### src/rtl/hazard_ctrl.sv
// -----------------------------------------------------------------------------
// hazard_ctrl
//
// This is the pipeline hazard and redirect controller for the five-stage core.
// It watches the decode-stage source registers and the EX-side outputs of the
// ID/EX register. From these it drives the fetch and decode enables and
// flushes:
//   - A load-use hazard inserts exactly one bubble into ID/EX. PC and IF/ID
//     hold during that cycle.
//   - A control-flow redirect resolved in EX flushes IF/ID for
//     REDIRECT_BUBBLES cycles. This covers fetch latency. ID/EX is flushed
//     only in the first of those cycles.
// The outputs are combinational, so a hazard is answered in the same cycle it
// is seen.
//
// Parameters
//   REDIRECT_BUBBLES  IF/ID flush cycles per redirect (legal 1..4)
//
// Optional feature
//   HAZARD_PERF_CNT_EN  defined   : performance counters are implemented
//                       undefined : counter ports are tied to 32'd0
//
// Ports
//   clk                in  1   rising-edge clock
//   reset              in  1   asynchronous, active-high reset
//   id_rs1_addr        in  5   rs1 of the instruction in ID
//   id_rs2_addr        in  5   rs2 of the instruction in ID
//   id_uses_rs1        in  1   ID instruction reads rs1
//   id_uses_rs2        in  1   ID instruction reads rs2
//   ex_rd              in  5   rd of the instruction in EX
//   ex_mem_read        in  1   instruction in EX is a load
//   ex_redirect        in  1   EX resolved a taken control transfer
//   pc_write           out 1   PC enable
//   if_id_write        out 1   IF/ID enable
//   if_id_flush        out 1   IF/ID clear-to-bubble
//   id_ex_flush        out 1   ID/EX clear-to-bubble
//   load_stall         out 1   load-use bubble inserted this cycle
//   perf_stall_cnt     out 32  load-use stall cycle count
//   perf_redirect_cnt  out 32  redirect event count
// -----------------------------------------------------------------------------
module hazard_ctrl #(
    parameter int REDIRECT_BUBBLES = 1
) (
    input  logic        clk,
    input  logic        reset,
    input  logic [4:0]  id_rs1_addr,
    input  logic [4:0]  id_rs2_addr,
    input  logic        id_uses_rs1,
    input  logic        id_uses_rs2,
    input  logic [4:0]  ex_rd,
    input  logic        ex_mem_read,
    input  logic        ex_redirect,
    output logic        pc_write,
    output logic        if_id_write,
    output logic        if_id_flush,
    output logic        id_ex_flush,
    output logic        load_stall,
    output logic [31:0] perf_stall_cnt,
    output logic [31:0] perf_redirect_cnt
);

    typedef enum logic [0:0] {
        ST_RUN      = 1'b0,
        ST_REDIRECT = 1'b1
    } state_t;

    // The redirect cycle itself is the first flush cycle. The REDIRECT state
    // only has to cover the remaining ones.
    localparam logic [2:0] BUB_RELOAD   = 3'(REDIRECT_BUBBLES - 1);
    localparam bit         MULTI_BUBBLE = (REDIRECT_BUBBLES > 1);

    state_t     state_r;
    state_t     state_s;
    logic [2:0] bub_left_r;
    logic [2:0] bub_left_s;
    logic       lu_s;

    // Load-use detection. Register x0 never carries a dependency.
    always_comb begin
        lu_s = ex_mem_read && (ex_rd != 5'd0) &&
               ((id_uses_rs1 && (id_rs1_addr == ex_rd)) ||
                (id_uses_rs2 && (id_rs2_addr == ex_rd)));
    end

    // Output decode and next-state logic. The priority is reset, then
    // REDIRECT, then ex_redirect, then load-use.
    always_comb begin
        pc_write    = 1'b1;
        if_id_write = 1'b1;
        if_id_flush = 1'b0;
        id_ex_flush = 1'b0;
        load_stall  = 1'b0;
        state_s     = state_r;
        bub_left_s  = bub_left_r;

        if (reset) begin
            pc_write    = 1'b0;
            if_id_write = 1'b0;
            if_id_flush = 1'b1;
            id_ex_flush = 1'b1;
            state_s     = ST_RUN;
            bub_left_s  = 3'd0;
        end else begin
            case (state_r)
                ST_REDIRECT: begin
                    // EX holds only bubbles here, so new redirects and
                    // load-use matches cannot be real.
                    if_id_flush = 1'b1;
                    if (bub_left_r <= 3'd1) begin
                        state_s    = ST_RUN;
                        bub_left_s = 3'd0;
                    end else begin
                        state_s    = ST_REDIRECT;
                        bub_left_s = bub_left_r - 3'd1;
                    end
                end
                ST_RUN: begin
                    if (ex_redirect) begin
                        if_id_flush = 1'b1;
                        id_ex_flush = 1'b1;
                        if (MULTI_BUBBLE) begin
                            state_s    = ST_REDIRECT;
                            bub_left_s = BUB_RELOAD;
                        end else begin
                            state_s    = ST_RUN;
                            bub_left_s = 3'd0;
                        end
                    end else if (lu_s) begin
                        // Hold PC and IF/ID. The bubble that now enters
                        // ID/EX clears the hazard by the next cycle.
                        pc_write    = 1'b0;
                        if_id_write = 1'b0;
                        id_ex_flush = 1'b1;
                        load_stall  = 1'b1;
                    end else begin
                        pc_write    = 1'b1;
                        if_id_write = 1'b1;
                    end
                end
                default: begin
                    // An unreachable encoding recovers to a flushed RUN.
                    if_id_flush = 1'b1;
                    id_ex_flush = 1'b1;
                    state_s     = ST_RUN;
                    bub_left_s  = 3'd0;
                end
            endcase
        end
    end

    // State and bubble-counter register.
    always_ff @(posedge clk or posedge reset) begin
        if (reset) begin
            state_r    <= ST_RUN;
            bub_left_r <= 3'd0;
        end else begin
            state_r    <= state_s;
            bub_left_r <= bub_left_s;
        end
    end

`ifdef HAZARD_PERF_CNT_EN
    logic [31:0] stall_cnt_r;
    logic [31:0] redirect_cnt_r;
    logic        redir_evt_s;

    // A redirect is counted only when it is accepted, which happens in RUN.
    always_comb begin
        redir_evt_s = !reset && (state_r == ST_RUN) && ex_redirect;
    end

    // Performance counters. Both wrap modulo 2^32.
    always_ff @(posedge clk or posedge reset) begin
        if (reset) begin
            stall_cnt_r    <= 32'd0;
            redirect_cnt_r <= 32'd0;
        end else begin
            if (load_stall) begin
                stall_cnt_r <= stall_cnt_r + 32'd1;
            end else begin
                stall_cnt_r <= stall_cnt_r;
            end
            if (redir_evt_s) begin
                redirect_cnt_r <= redirect_cnt_r + 32'd1;
            end else begin
                redirect_cnt_r <= redirect_cnt_r;
            end
        end
    end

    assign perf_stall_cnt    = stall_cnt_r;
    assign perf_redirect_cnt = redirect_cnt_r;
`else
    assign perf_stall_cnt    = 32'd0;
    assign perf_redirect_cnt = 32'd0;
`endif

endmodule

### config.mk
export PLATFORM = asap7
export DESIGN_NAME = hazard_ctrl
export DESIGN_NICKNAME = d
export VERILOG_FILES = /design/src/rtl/hazard_ctrl.sv
export SDC_FILE = /design/constraint.sdc
export NUM_CORES = 1
export LEC_CHECK = 0
export BUFFER_PORTS_ARGS = -buffer_cell BUFx4_ASAP7_75t_R
export CAP_MARGIN = 20
export CORE_AREA = 1 1 7.4 7.6
export CORNER = TC
export CTS_BUF_LIST = BUFx4_ASAP7_75t_R BUFx8_ASAP7_75t_R
export DETAILED_ROUTE_END_ITERATION = 16
export DIE_AREA = 0 0 8.4 8.6
export PLACE_DENSITY = 0.6
export SYNTH_ARGS = -nofsm -noshare
export SYNTH_HDL_FRONTEND = slang
export SYNTH_SLANG_ARGS = --single-unit
### constraint.sdc
# times in ps, capacitances in fF
create_clock -name clk -period 250 [get_ports clk]
set_input_delay 50 -clock clk [delete_from_list [all_inputs] [get_ports clk]]
set_output_delay 50 -clock clk [all_outputs]
set_load 1 [all_outputs]
## Word-level counts from Yosys, hierarchy flattened

Index checks and enable logic that the tools add are counted.
W data, S select, Z words.

- Div/mod/pow operators: 0
- Order comparisons: 1
- Multiply operators: 0
- Bitwise operators: 1
- Eq/ne operators: 3
- $add $sub $neg: 1
- Shift operators: 0
- Reductions and logical operators: 6
- Multiplexer cells: 21

Operators with widths:

| operator | count |
|---|---|
| $mux W1 | 15 |
| $eq A5 B5 Y1 | 2 |
| $mux W3 | 3 |
| $pmux W3 S2 | 1 |
| $reduce_bool A5 Y1 | 1 |
| $logic_and A1 B1 Y1 | 4 |
| $pmux W1 S2 | 2 |
| $le A3 B1 Y1 const B | 1 |
| $ne A3 B3 Y1 const B | 1 |
| $sub A3 B1 Y3 const B | 1 |
| $logic_or A1 B1 Y1 | 1 |
| $not A1 Y1 | 1 |

- Bits in latches: 0
- Input port bits: 21
- RAM bits: 0
- Bits in read-only memories: 0
- Memories kept: 0
- Flip-flop bits (word level): 4
- Output and inout bits: 69
- Word-level logic and storage cells: 35

## Logic depth before layout (Yosys ltp)

- Depth in word-level cells: 8
- Gate-level depth with buffers: 5
- Mapped depth without buffers: 4

## Worst setup path after synthesis

Ideal clock, no wire load.

- Kind: input-to-output
- Start point: input port ex_rd[3]
- End point: output port load_stall
- Arrival: 172.8 ps
- Path buffers: 0
- Cell stages on the path: 4
- Slack: 27.2 ps
- Data required time: 200.0 ps
- Cell sequence: XNOR2x2 AND4x1 AO22x2 AND5x1

- Longest elaborated chain between the ends: 8
- Elaborated cells on any way between the ends: 12
- Classes of those cells: eq/ne (2); mux (4); reduce/logical (6)

RTL lines:

| element | RTL line | RTL |
|---|---|---|
| from (decl) | 50 | `input logic [4:0] ex_rd,` |
| $eq A5 B5 Y1 (on tied branches) | 81, 82 |  |
| $logic_and A1 B1 Y1 (on tied branches) | 81, 82 |  |
| $logic_or A1 B1 Y1 | 81 | `((id_uses_rs1 && (id_rs1_addr == ex_rd)) \|\|` |
| $logic_and A1 B1 Y1 * | 80 | `lu_s = ex_mem_read && (ex_rd != 5'd0) &&` |
| $mux W1 * | 128 | `end else if (lu_s) begin` |
| $mux W1 * | 118 | `if (ex_redirect) begin` |
| $mux W1 * | 104 | `case (state_r)` |
| $mux W1 * | 96 | `if (reset) begin` |
| to (decl) | 57 | `output logic load_stall,` |

Every way passes the cells marked *; elsewhere a longest branch is shown, timed or not.

## Final worst setup path

- Start point: input port ex_rd[2]
- End point: output port load_stall

Same word-level chain as after synthesis.

==> reports/metrics.cfg <==
[clock_network]
cts.hold.buffers_added=0
worst_setup_hold_path_clk_slew_ps=10
clock_path_buffers=2
clock-root-buffer=BUFx4_ASAP7_75t_R
htree_levels=1
clk-insertion-delay-late_ps=44
cts_tree=done
cts_made_buffers=3
cts.sink_count=4

[detailed_routing]
initialDrtViolationCount=0
drt_drc_violations_left=0
detail_route.first_pass.iterations=1
ant_nets=0
via_per_inst=4.06
post_drt_wl_per_cell_um=1.19
routed-via-count=775
final_wirelength_um=227

[pwr]
worst_case_vdd_ir_drop_mv=0.932
power_uw=73.4
power-per-cell-area_nw_per_um2=5220
p_leak_nw=9.93

[outcome]
status=finished, violations left
violations=setup timing

[sta]
setup_violations=2
layout_worst_path_cycle_share_pct=102
post-route-worst-setup-slack_ps=-5.25
timing_limited_maximum_frequency_mhz=3920
worst_pin_slew_ps=55.3
hold_viol=0
rsz_0062_raised_after_global_routing=true
relSlewSlack_pct=82.7
layout_min_cycle_time_ps=255
worst_clock_skew_ps=0.712
worst_hold_slack_ps=17.2
finalMaxSlewViolations=0

[floorplanning]
boundaryPins=90
dieHeight_um=8.60
core_area_um2=41.3
die-area_um2=72.2
chipWidth_um=8.40
starting_density_of_the_core_pct=26.1
floorplan.rows=24

[place]
gp_congestion=0.479
place_hpwl_um=204
numPortBuffers=25

[grt]
globalRoute.totalOverflow=0
pin_count_of_the_biggest_net_entering_global_routing=9
grt_use_total_pct=3.79
grt_pass1_wl_um=332
number_of_global_route_vias_before_repair=826

[flow_run]
max_cap_viol_count=0

[logic_synthesis]
netlist_area_um2=10.8
synth_comb_area_leader=buffers and inverters
netlist_instances=110
synthDistinctLibCells=26
synth-seq-cells=4
basic_gate_share_of_the_synthesized_area_counting_and_or_nand_and_nor_cells_pct=12.4
yosys_warnings=1
synth-adder-area-share_pct=0
xor_xnor_fraction_of_synth_area_pct=15.2
post_synth.cell_area_avg_um2=0.0980
yosysSeqAreaShare_pct=14.1
synth_compound_gate_area_share_pct=9.20

[setup_path]
worstSetupEndpointType=primary output
crit_fanout=3
timing.critical_path.required_ps=200
rr_worst_depth=6
timing.setup.critical_path_class=input pin to primary output
worstPathArrival_ps=205
worst_setup_path_start_kind=input pin

[layout]
fillers=230
design.final.nets=166
area_delta_synth_final_pct=30.4
drive_above_1_share_pct=37.8
num_antenna_cells=0

[worst_hold_path]
holdCritPathClass=input pin to asynchronous set/reset pin

==> per-stage QoR <==
| step | setup WS [ps] | utilization [%] | instances | area [µm²] | setup TNS, ps |
|---|---|---|---|---|---|
| floorplan | 27.2 | - | 176 | 13.7 | 0 |
| global placement | -27.1 | 31.0 | 184 | 12.8 | -79.4 |
| detailed placement | -26.9 | 31.0 | 184 | 12.8 | -79.3 |
| CTS | -7.76 | 33.6 | 189 | 13.9 | -14.2 |
| global route | -9.50 | 34.0 | 191 | 14.1 | -26.4 |
| finish | -5.25 | 34.0 | 191 | 14.1 | -10.4 |
==> state kept, by name, summed over array words and instances (netlist names) <==
name / count
bub_left_r: 3
state_r: 1
==> repair_timing <==
action,in CTS,in global routing
setup endpoints to repair,5,5
setup buffers,2,2
endpoints found under the hold margin,0,0
resized for setup,26,1
pin swaps,20,3
==> synth_stat cells, drive strengths merged <==
cell type   n  area (µm²)
BUF        66        4.88
XNOR2      10        1.63
INV         6       0.321
AND2        4       0.350
DFFASRHQN   4        1.52
AND4        3       0.321
AO22        2       0.292
NAND2       2       0.175
AND3        1      0.0875
AND5        1       0.117
AO21        1      0.0875
AO221       1       0.160
AO32        1       0.117
AOI21       1       0.117
NOR2        1      0.0875
OA211       1       0.117
OA21        1       0.102
OR3         1       0.102
OR4         1       0.102
TIEHI       1      0.0437
TIELO       1      0.0437
==> logic make-up (layout without fill, tap and decap cells) <==
kind of cell	after synthesis	in the layout
AO/OA/AOI/OAI	8	8
AND/OR/NAND/NOR	14	14
flip-flops	4	4
other	2	68
buffers and inverters	72	39
XOR/XNOR	10	10
==> report_power, final <==
group	leakage [nW]	internal (mW)	total, mW	switching [mW]
clock	0.358	0.0213	0.0284	0.00715
sequential	0.559	0.0102	0.0102	0
combinational	9.01	0.0192	0.0348	0.0155
total	9.93	0.0507	0.0734	0.0227
==> per-layer routing <==
layer,up-vias,global-route usage (%),part of all wire (%),routed length [µm]
M1,279,-,-,-
M2,345,4.83,25,56
M3,106,5.70,35,80
M4,45,4.44,25,57
M5,0,4.44,15,33
M6,0,0,0,0
M7,-,0,0,0
==> layout make-up <==
type	instances	area, µm²	area share, %
tap	48	1.40	9.96
clock buffer	3	0.306	2.18
tie	68	2.97	21.2
timing repair buffer	30	3.57	25.4
sequential	4	1.52	10.8
multi-input combinational	32	3.97	28.2
inverter	6	0.321	2.28
==> final timing paths <==
| path | start | endpoint | slack (ps) |
|---|---|---|---|
| setup / recovery | ex_rd[2] | load_stall | -5 |
| hold reg to reg | bub_left_r[2] | bub_left_r[2] | 65 |
| setup reg to reg | state_r | bub_left_r[1] | 18 |
| hold / removal | reset | state_r | 17 |
| min in group clk | ex_redirect | bub_left_r[2] | 40 |
| max in group asynchronous | reset | bub_left_r[0] | 217 |
==> placed cells by master, fill, tap and decap left out, drive strengths merged, types with 2 or more instances in the layout <==
master and count:
TIELO 64, BUF 33, XNOR2 10, INV 6, AND2 4, DFFASRHQN 4, TIEHI 4, AND4 3
NAND2 2, AO22 2
==> worst max-delay path: stages <==
cell and delay [ps]:
BUFx12f_ASAP7_75t_R 13, XNOR2x2_ASAP7_75t_R 27, AND4x1_ASAP7_75t_R 32, AO22x2_ASAP7_75t_R 25, AND5x1_ASAP7_75t_R 38, BUFx4f_ASAP7_75t_R 19
(Power assumes the default switching activity.)
